**src/rtl/adder_arbiter_if.sv**
```systemverilog
// Bundle between the two requesters, the shared pipelined adder and the arbiter.
// slave = arbiter side, master = clients + adder side.
interface adder_arbiter_if #(
    parameter int W   = 128,
    parameter int LAT = 10
);
    localparam int IW = $clog2(LAT + 1);

    logic         req0_valid, req0_ready, req0_cin;
    logic [W-1:0] req0_a, req0_b;
    logic         req1_valid, req1_ready, req1_cin;
    logic [W-1:0] req1_a, req1_b;

    logic [W-1:0] add_a, add_b, add_s;
    logic         add_cin, add_cout;

    logic         rsp0_valid, rsp0_cout;
    logic [W-1:0] rsp0_s;
    logic         rsp1_valid, rsp1_cout;
    logic [W-1:0] rsp1_s;

    logic [IW-1:0] inflight;
    logic          busy;

    modport slave (
        input  req0_valid, req0_a, req0_b, req0_cin,
        input  req1_valid, req1_a, req1_b, req1_cin,
        output req0_ready, req1_ready,
        output add_a, add_b, add_cin,
        input  add_s, add_cout,
        output rsp0_valid, rsp0_s, rsp0_cout,
        output rsp1_valid, rsp1_s, rsp1_cout,
        output inflight, busy
    );

    modport master (
        output req0_valid, req0_a, req0_b, req0_cin,
        output req1_valid, req1_a, req1_b, req1_cin,
        input  req0_ready, req1_ready,
        input  add_a, add_b, add_cin,
        output add_s, add_cout,
        input  rsp0_valid, rsp0_s, rsp0_cout,
        input  rsp1_valid, rsp1_s, rsp1_cout,
        input  inflight, busy
    );
endinterface

```
**src/rtl/adder_arbiter.sv**
```systemverilog
// Round-robin sharing of one fixed-latency pipelined adder between two requesters;
// a LAT-deep owner tag pipeline routes each sum back to whoever issued it.
module adder_arbiter #(
    parameter int W   = 128,
    parameter int LAT = 10
) (
    input  logic           clk,
    input  logic           rst,
    adder_arbiter_if.slave bus
);
    localparam int IW = $clog2(LAT + 1);

    logic           r_prio;
    logic [LAT-1:0] r_tag_v;
    logic [LAT-1:0] r_tag_own;
    logic [IW-1:0]  r_inflight;

    logic w_gnt0, w_gnt1, w_issue, w_retire;

    // r_prio names the requester that wins when both are valid
    assign w_gnt0   = bus.req0_valid && (!bus.req1_valid || !r_prio);
    assign w_gnt1   = bus.req1_valid && (!bus.req0_valid ||  r_prio);
    assign w_issue  = w_gnt0 || w_gnt1;
    assign w_retire = r_tag_v[LAT-1];

    assign bus.req0_ready = w_gnt0;
    assign bus.req1_ready = w_gnt1;

    assign bus.add_a   = w_gnt0 ? bus.req0_a   : (w_gnt1 ? bus.req1_a   : '0);
    assign bus.add_b   = w_gnt0 ? bus.req0_b   : (w_gnt1 ? bus.req1_b   : '0);
    assign bus.add_cin = w_gnt0 ? bus.req0_cin : (w_gnt1 ? bus.req1_cin : 1'b0);

    assign bus.rsp0_valid = r_tag_v[LAT-1] && !r_tag_own[LAT-1];
    assign bus.rsp1_valid = r_tag_v[LAT-1] &&  r_tag_own[LAT-1];
    assign bus.rsp0_s     = bus.add_s;
    assign bus.rsp0_cout  = bus.add_cout;
    assign bus.rsp1_s     = bus.add_s;
    assign bus.rsp1_cout  = bus.add_cout;

    assign bus.inflight = r_inflight;
    assign bus.busy     = (r_inflight != '0);

    always_ff @(posedge clk or posedge rst) begin
        if (rst) begin
            r_prio     <= 1'b0;
            r_tag_v    <= '0;
            r_tag_own  <= '0;
            r_inflight <= '0;
        end else begin
            if (w_issue)
                r_prio <= w_gnt0;
            r_tag_v   <= {r_tag_v[LAT-2:0], w_issue};
            r_tag_own <= {r_tag_own[LAT-2:0], w_gnt1};
            case ({w_issue, w_retire})
                2'b10:   r_inflight <= r_inflight + 1'b1;
                2'b01:   r_inflight <= r_inflight - 1'b1;
                default: r_inflight <= r_inflight;
            endcase
        end
    end
endmodule

```
**src/flat_wrapper.sv**
```systemverilog
// flat-port wrapper written by rule: the top's interface ports become plain ports
module adder_arbiter_flat 
#(
    parameter int W   = 128,
    parameter int LAT = 10
)
  (clk, rst, bus_req0_valid, bus_req0_a, bus_req0_b, bus_req0_cin, bus_req1_valid, bus_req1_a, bus_req1_b, bus_req1_cin, bus_req0_ready, bus_req1_ready, bus_add_a, bus_add_b, bus_add_cin, bus_add_s, bus_add_cout, bus_rsp0_valid, bus_rsp0_s, bus_rsp0_cout, bus_rsp1_valid, bus_rsp1_s, bus_rsp1_cout, bus_inflight, bus_busy);
  adder_arbiter_if #(.W(W), .LAT(LAT)) bus_i ();
  input  logic clk;
  input  logic rst;
  input wire logic [$bits(bus_i.req0_valid)-1:0] bus_req0_valid;
  input wire logic [$bits(bus_i.req0_a)-1:0] bus_req0_a;
  input wire logic [$bits(bus_i.req0_b)-1:0] bus_req0_b;
  input wire logic [$bits(bus_i.req0_cin)-1:0] bus_req0_cin;
  input wire logic [$bits(bus_i.req1_valid)-1:0] bus_req1_valid;
  input wire logic [$bits(bus_i.req1_a)-1:0] bus_req1_a;
  input wire logic [$bits(bus_i.req1_b)-1:0] bus_req1_b;
  input wire logic [$bits(bus_i.req1_cin)-1:0] bus_req1_cin;
  output wire logic [$bits(bus_i.req0_ready)-1:0] bus_req0_ready;
  output wire logic [$bits(bus_i.req1_ready)-1:0] bus_req1_ready;
  output wire logic [$bits(bus_i.add_a)-1:0] bus_add_a;
  output wire logic [$bits(bus_i.add_b)-1:0] bus_add_b;
  output wire logic [$bits(bus_i.add_cin)-1:0] bus_add_cin;
  input wire logic [$bits(bus_i.add_s)-1:0] bus_add_s;
  input wire logic [$bits(bus_i.add_cout)-1:0] bus_add_cout;
  output wire logic [$bits(bus_i.rsp0_valid)-1:0] bus_rsp0_valid;
  output wire logic [$bits(bus_i.rsp0_s)-1:0] bus_rsp0_s;
  output wire logic [$bits(bus_i.rsp0_cout)-1:0] bus_rsp0_cout;
  output wire logic [$bits(bus_i.rsp1_valid)-1:0] bus_rsp1_valid;
  output wire logic [$bits(bus_i.rsp1_s)-1:0] bus_rsp1_s;
  output wire logic [$bits(bus_i.rsp1_cout)-1:0] bus_rsp1_cout;
  output wire logic [$bits(bus_i.inflight)-1:0] bus_inflight;
  output wire logic [$bits(bus_i.busy)-1:0] bus_busy;
  assign bus_i.req0_valid = bus_req0_valid;
  assign bus_i.req0_a = bus_req0_a;
  assign bus_i.req0_b = bus_req0_b;
  assign bus_i.req0_cin = bus_req0_cin;
  assign bus_i.req1_valid = bus_req1_valid;
  assign bus_i.req1_a = bus_req1_a;
  assign bus_i.req1_b = bus_req1_b;
  assign bus_i.req1_cin = bus_req1_cin;
  assign bus_req0_ready = bus_i.req0_ready;
  assign bus_req1_ready = bus_i.req1_ready;
  assign bus_add_a = bus_i.add_a;
  assign bus_add_b = bus_i.add_b;
  assign bus_add_cin = bus_i.add_cin;
  assign bus_i.add_s = bus_add_s;
  assign bus_i.add_cout = bus_add_cout;
  assign bus_rsp0_valid = bus_i.rsp0_valid;
  assign bus_rsp0_s = bus_i.rsp0_s;
  assign bus_rsp0_cout = bus_i.rsp0_cout;
  assign bus_rsp1_valid = bus_i.rsp1_valid;
  assign bus_rsp1_s = bus_i.rsp1_s;
  assign bus_rsp1_cout = bus_i.rsp1_cout;
  assign bus_inflight = bus_i.inflight;
  assign bus_busy = bus_i.busy;
  adder_arbiter #(.W(W), .LAT(LAT)) u_core (.clk(clk), .rst(rst), .bus(bus_i));
endmodule
```
**config.mk**
```make
export PLATFORM = asap7
export DESIGN_NAME = adder_arbiter_flat
export DESIGN_NICKNAME = d
export VERILOG_FILES = /design/src/rtl/adder_arbiter_if.sv /design/src/rtl/adder_arbiter.sv /design/src/flat_wrapper.sv
export SDC_FILE = /design/constraint.sdc
export NUM_CORES = 1
export LEC_CHECK = 0
export BUFFER_PORTS_ARGS = -buffer_cell BUFx2_ASAP7_75t_R
export CAP_MARGIN = 10
export CORE_AREA = 1 1 39.1 39.3
export CORNER = BC
export CTS_CLUSTER_DIAMETER = 10
export DETAILED_ROUTE_END_ITERATION = 8
export DIE_AREA = 0 0 40.1 40.3
export PLACE_DENSITY = 0.39
export SLEW_MARGIN = 5
export SYNTH_ARGS = -nofsm -noshare
export SYNTH_HDL_FRONTEND = slang
export SYNTH_SLANG_ARGS = --single-unit
```
**constraint.sdc**
```tcl
# times in ps, capacitances in fF
create_clock -name clk -period 150 [get_ports clk]
set_input_delay 15 -clock clk [delete_from_list [all_inputs] [get_ports clk]]
set_output_delay 15 -clock clk [all_outputs]
set_load 1 [all_outputs]
```
* Word level (Yosys, flattened, before mapping)
Index checks and enable logic that the tools add are counted.
Cells by class: add/subtract/negate cells 2, equality and inequality tests 2, muxes and demuxes 7, reductions and logical operators 13
Operator list (count):
- 2-to-1 mux 128 bit | 4
- case mux 4 bit (2 select lines) | 1
- adder 4 x 1 -> 4 bit, second input constant | 1
- logical AND 1 bit | 4
- logical NOT 1 bit | 4
- nonzero test 4 bit | 1
- subtractor 4 x 1 -> 4 bit, second input constant | 1
- logical OR 1 bit | 3
- equality test 2 x 1 -> 1 bit, second input constant | 1
- equality test 2 bit, second input constant | 1
- 2-to-1 mux 1 bit | 2
- nonzero test 2 bit | 1
Word-level totals: register bits after elaboration 25, logic and storage cells 28

* Logic depth before layout (Yosys ltp)
Gate-level depths: netlist (run 1).
depth after elaboration 6, gate-level depth with buffers 9, depth with buffers taken out 7

* Worst setup path before layout (run 1)
No wires, ideal clock.
kind flip-flop to flip-flop, start register u_core.r_tag_v[9], end register u_core.r_inflight[2] (netlist: u_core.bus.inflight[2]), setup time 14.7 ps, arrival time 149.1 ps, required time 135.3 ps, setup slack -13.8 ps, cell stages (with the launch flop) 7, path buffers 0, period minus slack after synthesis 163.8 ps, cell sequence DFFASRHQNx1 -> NOR2x1 -> FAx1 -> INVx1 -> OR3x1 -> OAI21x1 -> XNOR2x2
Between the ends: cells in the longest elaborated chain, start to end 2, elaborated cells between the ends (all ways) 4, classes of those cells 2 x eq/ne; 1 x mux; 1 x reduce/logical
Ends and longest elaborated chain:
- from (decl) | RTL line adder_arbiter.sv:14 | logic [LAT-1:0] r_tag_v;
- from (signal assigned) | RTL line adder_arbiter.sv:52 | r_tag_v <= {r_tag_v[LAT-2:0], w_issue};
- equality test 2 x 1 -> 1 bit / equality test 2 bit (equally long branches) | RTL line adder_arbiter.sv:54 | case ({w_issue, w_retire})
- case mux 4 bit (2 select lines) / nonzero test 2 bit (equally long branches)
- to (signal assigned) | RTL line adder_arbiter.sv:55 | 2'b10: r_inflight <= r_inflight + 1'b1;
- to (signal assigned) | RTL line adder_arbiter.sv:56 | 2'b01: r_inflight <= r_inflight - 1'b1;
- to (signal assigned) | RTL line adder_arbiter.sv:57 | default: r_inflight <= r_inflight;
- to (decl) | RTL line adder_arbiter.sv:16 | logic [IW-1:0] r_inflight;
Parallel ways exist; a longest one is shown, timed or not. A chain may end at the register's enable or synchronous reset.

* Worst setup path after layout (run 1)
start register u_core.r_prio, end output bus_add_b[20]
Between the ends: cells in the longest elaborated chain, start to end 4, elaborated cells between the ends (all ways) 7, classes of those cells 2 x mux; 5 x reduce/logical
Ends and longest elaborated chain:
- from (decl) | RTL line adder_arbiter.sv:13 | logic r_prio;
- from (signal assigned) | RTL line adder_arbiter.sv:51 | r_prio <= w_gnt0;
- logical OR 1 bit / logical NOT 1 bit (equally long branches) | RTL line adder_arbiter.sv:22, adder_arbiter.sv:21
- logical AND 1 bit / logical OR 1 bit (equally long branches) | RTL line adder_arbiter.sv:22, adder_arbiter.sv:21
- 2-to-1 mux 128 bit / logical AND 1 bit (equally long branches) | RTL line adder_arbiter.sv:30, adder_arbiter.sv:21
- 2-to-1 mux 128 bit (*) | RTL line adder_arbiter.sv:30 | assign bus.add_b = w_gnt0 ? bus.req0_b : (w_gnt1 ? bus.req1_b : '0);
- to (decl) | RTL line flat_wrapper.sv:22 | output wire logic [$bits(bus_i.add_b)-1:0] bus_add_b;
Every way passes the cells marked *; elsewhere a longest branch is shown, timed or not.

==> results.json, run 1 <==
{
  "io_buffers": 783,
  "fillerInstances": 5752,
  "relSlewSlack_pct": 60.0,
  "core_area_um2": 1450,
  "placed_area_um2": 118,
  "fin_area_um2": 123,
  "ys.flop_type": "DFFASRHQNx1",
  "dp_slack_ps": -42.0,
  "period_share_pct": 157,
  "combPwrFrac_pct": 76.5,
  "leakagePower_uw": 0.0633,
  "drc": 0,
  "drt_wl_total_um": 9550,
  "hpwl_um": 8780,
  "p_per_area_nw_per_um2": 16400,
  "yosys-top-cells-area": "AO32x1 (43%), BUFx2 (33%), DFFASRHQNx1 (14%), BUFx6f (5.0%), INVx1 (1.7%)",
  "clk_latency_ps": 37,
  "gp_congestion": 0.666,
  "cts_sinks": 25,
  "grt_max_degree": 74,
  "yosys_warnings": 1,
  "gr-total-overflow": 0,
  "r2r_end": "u_core.bus.inflight[2]$_DFFE_PP0P_",
  "drive_above_1_share_pct": 71.7,
  "multi_input_area_um2": 32.6,
  "groute.usage.overall_pct": 6.62,
  "synth.top_cell.area_share_pct": 42.8,
  "critPathKind": "flop to output pin",
  "fmax_mhz": 4240,
  "setup_viol": 262,
  "switching_share_pct": 38.7,
  "viasPerCell": 7.17,
  "final_nets": 1867,
  "regToRegStartpoint": "u_core.r_tag_v[9]$_DFF_PP0_",
  "status": "complete, but fails checks",
  "ff2ff_setup_slack_ps": -5,
  "grt_pass1_wl_um": 11300,
  "ant_nets": 0,
  "row_count": 141,
  "tritoncts": "done",
  "fin_ws_ps": -86.0,
  "rsz0062_at_grt": "yes",
  "syn_area_per_cell_um2": 0.104,
  "clk_pin_slew_worst_paths_ps": 16,
  "start_util_pct": 4.84,
  "first_pass_iters": 4,
  "period_needed_ps": 236,
  "ys_ff_latch": 25,
  "synth.distinct_cells": 20,
  "netlist_instances": 676,
  "die_h_um": 40.3,
  "cts-htree-levels": 1,
  "chipWidth_um": 40.1,
  "hold_path_class": "primary input to asynchronous set/reset pin",
  "drt-initial-drc-count": 378,
  "critical_path_arrival_ps": 221,
  "die_area_um2": 1620,
  "numCtsBuffers": 3,
  "grt_pass1_vias": 10095,
  "area_growth_pct": 75.7,
  "tightest_slew_ps": 128,
  "drv_slew": 0,
  "internal-power_uw": 1240,
  "seq_power_share_pct": 14.2,
  "ios": 1171,
  "seqCellArea_um2": 9.48,
  "hold_viol_final": 0,
  "n_antenna_cell": 0,
  "async_reset_ff_share_pct": 100,
  "synth_seq_area_share_pct": 13.5,
  "ir_drop_uv": 6410,
  "crit_fanout": 21,
  "clock_skew_ps": 2.01,
  "syn_area_um2": 70.1,
  "violations": "negative setup slack",
  "clkPwrFrac_pct": 9.3,
  "startpoint_type": "flop",
  "worstPathRequired_ps": 135,
  "yosys.cell_count.top_type": "BUFx2",
  "vias": 11267,
  "synth_common_cells": "BUFx2 (317), AO32x1 (257), INVx1 (27), DFFASRHQNx1 (25), BUFx6f (24)",
  "cts_root_buf": "BUFx8",
  "clock_path_buffers": 2,
  "end_kind": "output pin",
  "wl_per_cell_um": 6.08,
  "cap_viol_max_count": 0,
  "ff2ff_path_depth": 6,
  "synth_top_area_cell": "AO32x1",
  "net-switching-power_uw": 782
}
cell usage in the layout (no fill, tap or decap), types with 2 or more instances in the layout:
master	netlist	final
BUFx2	317	750
AO32x1	257	257
BUFx3	0	61
INVx1	27	27
BUFx6f	24	25
DFFASRHQNx1	25	25
TIEHIx1	1	25
BUFx12f	0	12
BUFx4f	3	9
XNOR2x2	3	3
NAND2x1	4	3
BUFx8	0	3
OA21x2	2	2
OAI21x1	2	2
AND2x2	2	2
power by group through the flow:
stage / clock, µW / sequential [µW] / combinational [µW]
CTS: 193 / 287 / 1540
finish: 188 / 287 / 1540
global placement: 0 / 293 / 1460
global route: 201 / 289 / 1600
floorplan: 0 / 293 / 802
detailed placement: 0 / 293 / 1450
critical path, cell delays in order (launching register included):
cell	delay [ps]
DFFASRHQNx1	44
BUFx3	17
NAND2x2	8
BUFx3	17
BUFx6f	16
BUFx12f	21
AO32x1	28
BUFx2	17
cell type report:
cell class	count	share of cell area, %
tie cells	25	0.888
repair buffers	858	55.2
multi-input cells	279	26.4
clock inverters	1	0.0710
flip-flops and latches	25	7.69
well taps	353	8.36
inverters	27	0.959
clock buffers	3	0.426
stage by stage:
step | TNS (ps) | total power [µW] | utilization, % | std cells | hold slack (ps)
6_report | -20152 | 2020 | 8.50 | 1571 | 6.80
5_1_grt | -22627 | 2090 | 8.50 | 1571 | 8.77
3_3_place_gp | -7656 | 1750 | 8.16 | 1550 | 30.0
4_1_cts | -20127 | 2020 | 8.46 | 1568 | 10.6
2_1_floorplan | -12.5 | 1100 | - | 700 | 30.8
3_5_place_dp | -7337 | 1750 | 8.16 | 1550 | 30.0
cell families (layout without fill, tap and decap cells):
kind of cell | after synthesis | after routing | synth area share (%)
AO/OA/AOI/OAI | 262 | 262 | 43.5
XOR/XNOR | 4 | 4 | 0.936
adder cells (fa/ha/maj) | 1 | 1 | 0.291
buffers and inverters | 371 | 889 | 40.1
flip-flops | 25 | 25 | 13.5
other | 1 | 25 | 0.0624
AND/OR/NAND/NOR | 12 | 12 | 1.54
routing by layer:
metal | vias up | share of wire [%] | global-route usage (%) | routed length [µm]
M2 | 5447 | 24 | 9.06 | 2300
M1 | 3492 | - | - | -
M3 | 1455 | 38 | 11.2 | 3640
M7 | - | 1.2 | 0.675 | 111
M4 | 737 | 23 | 7.79 | 2150
M5 | 113 | 13 | 4.55 | 1220
M6 | 23 | 1.3 | 0.788 | 121
registers in the layout, summed over array words and instances, names as in the netlist:
register / cells
u_core.r_tag_own: 10
u_core.r_tag_v: 10
u_core.bus.inflight: 4
u_core.r_prio: 1
worst max-delay path by stage:
stage / start / end / slack [ps]
floorplan: u_core.r_tag_v[9]$_DFF_PP0_ / u_core.bus.inflight[2]$_DFFE_PP0P_ / -13
global placement: u_core.r_prio$_DFFE_PP0P_ / bus_add_b[56] / -43
detailed placement: u_core.r_prio$_DFFE_PP0P_ / bus_add_b[62] / -42
CTS: u_core.r_prio$_DFFE_PP0P_ / bus_add_a[108] / -84
global route: u_core.r_prio$_DFFE_PP0P_ / bus_add_b[43] / -93
finish: u_core.r_prio$_DFFE_PP0P_ / bus_add_b[20] / -86
timing repair:
action | 4_1_cts | 5_1_grt
hold endpoints to repair | 4 | 0
setup endpoints to repair | 262 | 264
cloned | 7 | 2
pin swaps | 22 | 12
hold buffers | 1 | 0
gates resized for setup | 72 | 8
setup buffers | 6 | 1
No activity file was read; power rests on OpenSTA's default activity.
==> inputs of run 2 (changes only) <==
- SETUP_SLACK_MARGIN: default -> 10.0
==> run 2 against run 1 <==
- sequential power about the same
- final area up 2.4%
- clock power about the same
- the run still ends with negative setup slack unresolved
- non-clock buffer count up 12
- largest cell class unchanged
- total power up 3.6%
- flip-flop and latch count unchanged
- die area unchanged
- highest routed layer unchanged
- critical endpoint is now bus_add_a[118]
- via count up 1.5%
- register-to-register slack worse by 9 ps
- global-route usage down 0.11 points
- core utilization up 0.20 points
==> results.json, run 2 (synthesized netlist as in run 1, its figures left out) <==
{
  "dp_slack_ps": -52.2,
  "start_util_pct": 4.84,
  "hold_path_class": "primary input to asynchronous set/reset pin",
  "setup_viol": 263,
  "groute.usage.overall_pct": 6.51,
  "cap_viol_max_count": 0,
  "drt-initial-drc-count": 334,
  "grt_pass1_wl_um": 11200,
  "io_buffers": 783,
  "ff2ff_path_depth": 6,
  "placed_area_um2": 117,
  "cp-startpoint": "u_core.r_prio$_DFFE_PP0P_",
  "ir_drop_uv": 4800,
  "row_count": 141,
  "crit_fanout": 44,
  "ios": 1171,
  "violations": "negative setup slack",
  "clk_latency_ps": 36,
  "multi_input_area_um2": 32.6,
  "fmax_mhz": 4120,
  "critPathKind": "flop to output pin",
  "cp.depth": 5,
  "first_pass_iters": 4,
  "drt_wl_total_um": 9670,
  "clock_skew_ps": 1.80,
  "regToRegStartpoint": "u_core.r_prio$_DFFE_PP0P_",
  "drc": 0,
  "end_kind": "output pin",
  "cts_sinks": 25,
  "final_nets": 1879,
  "viasPerCell": 7.23,
  "tns_ps": -20956,
  "seqCellArea_um2": 9.48,
  "dp.cells": 1541,
  "hpwl_um": 8720,
  "hold_viol_final": 0,
  "cts-htree-levels": 1,
  "mostFrequentLayoutCell": "BUFx2",
  "fillerInstances": 5609,
  "die_h_um": 40.3,
  "fin_area_um2": 126,
  "period_needed_ps": 243,
  "drv_slew": 0,
  "period_share_pct": 162,
  "fin_ws_ps": -92.7,
  "relSlewSlack_pct": 73.6,
  "chipWidth_um": 40.1,
  "rsz0062_at_grt": "yes",
  "cts_root_buf": "BUFx8",
  "slowest_delay_ps": 45,
  "vias": 11439,
  "n_antenna_cell": 0,
  "grt_max_degree": 45,
  "clock_path_buffers": 2,
  "tritoncts": "done",
  "path_cells": "OA21x2 > BUFx6f > BUFx12f > AO32x1 > BUFx2",
  "slowest_stage": "DFFASRHQNx1",
  "ff2ff_setup_slack_ps": -14,
  "gp_congestion": 0.625,
  "numCtsBuffers": 3,
  "clk_pin_slew_worst_paths_ps": 15,
  "status": "complete, but fails checks",
  "core_area_um2": 1450,
  "tightest_slew_ps": 84.6,
  "leakagePower_uw": 0.0667,
  "critical_path.top_delay_family": "compound AO/OA/AOI/OAI gates",
  "p_per_area_nw_per_um2": 16600,
  "final_cell_mix": "BUFx2 (695), AO32x1 (257), BUFx3 (119)",
  "wl_per_cell_um": 6.11,
  "final_cells": 1583,
  "die_area_um2": 1620,
  "area_growth_pct": 79.8,
  "worstPathRequired_ps": 135,
  "critical_path.endpoint": "bus_add_a[118]",
  "path_buf_inv": 3,
  "drive_above_1_share_pct": 72.0,
  "ant_nets": 0,
  "startpoint_type": "flop",
  "r2r_end": "u_core.r_tag_own[0]$_DFF_PP0_",
  "grt_pass1_vias": 9970,
  "critical_path_arrival_ps": 228,
  "gr-total-overflow": 0
}
[run 2: where the power goes]
group	internal (µW)	switching (µW)	total, µW	leakage, µW
clock	95.4	90.8	186	0.000522
sequential	262	25.6	288	0.00300
combinational	930	687	1620	0.0632
total	1290	803	2090	0.0667
[run 2: timing repair]
item / 4_1_cts / 5_1_grt
endpoints found under the hold margin: 11 / 0
hold buffers: 1 / 0
cloned: 0 / 15
pin swaps: 3 / 31
endpoints found under the setup margin: 270 / 270
setup buffers: 0 / 23
resized for setup: 12 / 144
[run 2: layout make-up]
cell class	instances	share of cell area, %
Clock inverter	1	0.0694
Tie cell	25	0.867
Tap cell	353	8.16
Sequential cell	25	7.52
Multi-Input combinational cell	279	25.8
Inverter	27	0.937
Timing Repair Buffer	870	56.2
Clock buffer	3	0.416
[run 2: per-layer routing]
layer | wire length (µm) | GRT usage (%) | up-vias
M3 | 3320 | 9.69 | 1429
M7 | 2 | 0 | -
M4 | 2000 | 7.22 | 760
M2 | 2890 | 10.9 | 5571
M5 | 1240 | 4.42 | 136
M6 | 222 | 1.52 | 28
M1 | - | - | 3515
[run 2: worst min-delay path by stage]
stage,start,depth (start not counted),end
floorplan,u_core.r_tag_own[0]$_DFF_PP0_,1,u_core.r_tag_own[1]$_DFF_PP0_
finish,rst,3,u_core.r_tag_own[7]$_DFF_PP0_
global placement,bus_add_s[33],0,bus_rsp0_s[33]
global route,rst,3,u_core.r_tag_own[7]$_DFF_PP0_
CTS,rst,3,u_core.r_tag_own[7]$_DFF_PP0_
detailed placement,bus_add_s[33],0,bus_rsp0_s[33]
[run 2: stage by stage]
step / power (µW) / util (%) / hold WS [ps]
after floorplan: 1110 / - / 30.8
after global placement: 1730 / 8.10 / 30.0
after detailed placement: 1720 / 8.10 / 30.0
after CTS: 1940 / 8.20 / 7.71
after global routing: 2170 / 8.70 / 9.70
final: 2090 / 8.70 / 6.66
[run 2: worst register-to-register path: stages (launching register included)]
cell	delay, ps
DFFASRHQNx1	45
BUFx3	19
NAND2x2	18
BUFx3	19
BUFx4f	18
BUFx3	18
AND2x2	16
==> inputs of run 3 (changes only) <==
==> constraint.sdc (replaced) <==
# times in ps, capacitances in fF
create_clock -name clk -period 150 [get_ports clk]
set_input_delay 0 -clock clk [delete_from_list [all_inputs] [get_ports clk]]
set_output_delay 0 -clock clk [all_outputs]
set_load 1 [all_outputs]
==> run 3 against run 2 <==
- the flow still finishes with violations (negative setup slack)
- core utilization down 0.24 points
- critical path type unchanged
- critical path depth up 1
- largest cell class unchanged
- critical endpoint is now bus_add_a[50]
- final area down 2.8%
==> results.json, run 3 (synthesized netlist as in run 1, its figures left out) <==
{
  "worstPathRequired_ps": 150,
  "final_cell_mix": "BUFx2 (706), AO32x1 (257), BUFx3 (109)",
  "net-switching-power_uw": 785,
  "switching_share_pct": 38.7,
  "first_pass_iters": 4,
  "end_kind": "output pin",
  "top_layer": "M7",
  "chipWidth_um": 40.1,
  "fmax_mhz": 4690,
  "cap_viol_max_count": 0,
  "hold_path_class": "primary input to output pin",
  "path_cells": "BUFx3 > NAND2x2 > BUFx6f > BUFx12f > AO32x1 > BUFx3",
  "hold_viol_final": 0,
  "wl_m2_um": 2390,
  "slowest_delay_ps": 43,
  "status": "complete, but fails checks",
  "seq_power_share_pct": 14.0,
  "relSlewSlack_pct": 71.8,
  "cts-htree-levels": 1,
  "row_count": 141,
  "clock_path_buffers": 2,
  "gp_congestion": 0.707,
  "period_needed_ps": 213,
  "r2r_end": "u_core.bus.inflight[2]$_DFFE_PP0P_",
  "violations": "negative setup slack",
  "ff2ff_setup_slack_ps": -4,
  "leakagePower_uw": 0.0623,
  "period_share_pct": 142,
  "ant_nets": 0,
  "regToRegStartpoint": "u_core.r_tag_v[9]$_DFF_PP0_",
  "clock_skew_ps": 1.26,
  "setup_viol": 261,
  "tritoncts": "done",
  "fin_ws_ps": -63.2,
  "cts_sinks": 25,
  "clk_pin_slew_worst_paths_ps": 14,
  "io_buffers": 783,
  "mostFrequentLayoutCell": "BUFx2",
  "min_path_cells": 0,
  "hpwl_um": 9060,
  "worstHoldStart": "bus_add_s[93]",
  "core_area_um2": 1450,
  "numCtsBuffers": 3,
  "ios": 1171,
  "crit_fanout": 36,
  "gr-total-overflow": 0,
  "post-route-util_pct": 8.46,
  "path_buf_inv": 4,
  "startpoint_type": "flop",
  "cts_root_buf": "BUFx8",
  "drc": 0,
  "grt_pass1_wl_um": 11700,
  "start_util_pct": 4.84,
  "drt_wl_total_um": 9970,
  "dr_wl_m4_um": 2150,
  "slowest_stage": "DFFASRHQNx1",
  "groute.usage.overall_pct": 6.87,
  "tightest_slew_ps": 90.2,
  "viasPerCell": 7.16,
  "area_growth_pct": 74.9,
  "grt_pass1_vias": 10173,
  "fin_area_um2": 123,
  "ir_drop_uv": 6480,
  "clk_latency_ps": 36,
  "drive_above_1_share_pct": 71.4,
  "wl_per_cell_um": 6.38,
  "internal-power_uw": 1240,
  "crit_path_frequent_cell": "BUFx3",
  "critPathKind": "flop to output pin",
  "rsz0062_at_grt": "yes",
  "die_area_um2": 1620,
  "combPwrFrac_pct": 76.8,
  "drv_slew": 0,
  "placed_area_um2": 116,
  "vias": 11196,
  "grt_max_degree": 46,
  "final_nets": 1859,
  "die_h_um": 40.3,
  "critical_path.top_delay_family": "buffers and inverters",
  "clkPwrFrac_pct": 9.2,
  "ff2ff_path_depth": 6,
  "routed-wl-m3_um": 3760,
  "n_antenna_cell": 0,
  "dp_slack_ps": -30.0,
  "critical_path_arrival_ps": 213,
  "drt-initial-drc-count": 331,
  "p_per_area_nw_per_um2": 16500,
  "hold-path-endpoint": "bus_rsp0_s[93]"
}
-- run 3: cell count changes in the layout (fill, tap and decap cells not counted), sizes merged --
cell / delta
BUF: -20
-- run 3: worst max-delay path by stage --
stage                                     start                                 end  slack [ps]  depth (start not counted)
finish                u_core.r_prio$_DFFE_PP0P_                       bus_add_a[50]         -63                          6
global placement      u_core.r_prio$_DFFE_PP0P_                       bus_add_b[36]         -31                          4
detailed placement    u_core.r_prio$_DFFE_PP0P_                       bus_add_a[40]         -30                          6
global route          u_core.r_prio$_DFFE_PP0P_                       bus_add_a[40]         -69                          6
CTS                   u_core.r_prio$_DFFE_PP0P_                        bus_add_b[2]         -61                          5
floorplan           u_core.r_tag_v[9]$_DFF_PP0_  u_core.bus.inflight[2]$_DFFE_PP0P_         -12                          6
-- run 3: worst reg2reg max path: stages, from the launching register on --
cell	delay, ps
DFFASRHQNx1	46
NOR2x1	15
FAx1	18
INVx1	12
OR3x1	24
OAI21x1	7
XNOR2x2	21
-- run 3: stage by stage --
| step | TNS (ps) | total power [µW] | hold WS (ps) | instances |
|---|---|---|---|---|
| after floorplan | -11.6 | 1100 | 10.6 | 700 |
| after global placement | -4817 | 1730 | 0.0300 | 1537 |
| after detailed placement | -4112 | 1730 | 0.0300 | 1537 |
| after CTS | -13746 | 2000 | 0.0300 | 1553 |
| after global routing | -15969 | 2110 | 0.0305 | 1563 |
| final | -13237 | 2030 | 0.0247 | 1563 |
-- run 3: layout make-up --
cell class | instances | area [µm²]
Tie cell | 25 | 1.09
Inverter | 27 | 1.18
Multi-Input combinational cell | 279 | 32.5
Sequential cell | 25 | 9.48
Tap cell | 353 | 10.3
Clock inverter | 1 | 0.0875
Clock buffer | 3 | 0.525
Fill cell | 5739 | 1330
Timing Repair Buffer | 850 | 67.4
-- run 3: what timing repair did --
action	in CTS	in global routing
setup buffers	4	3
pin swaps	28	46
hold buffers	2	0
endpoints found under the setup margin	265	266
endpoints found under the hold margin	25	0
resized for setup	82	55
cloned	6	7
-- run 3: power by group through the flow --
stage	clock, µW	sequential [µW]	combinational [µW]
after floorplan	0	293	804
after global placement	0	289	1440
after detailed placement	0	289	1440
after CTS	194	284	1520
after global routing	201	286	1630
final	186	284	1560
-- run 3: layer usage --
layer  GRT usage, %  vias to the layer above
M1                -                     3475
M5             5.48                      102
M7            0.469                        -
M3             11.5                     1442
M4             7.75                      810
M6            0.973                       30
M2             9.15                     5337
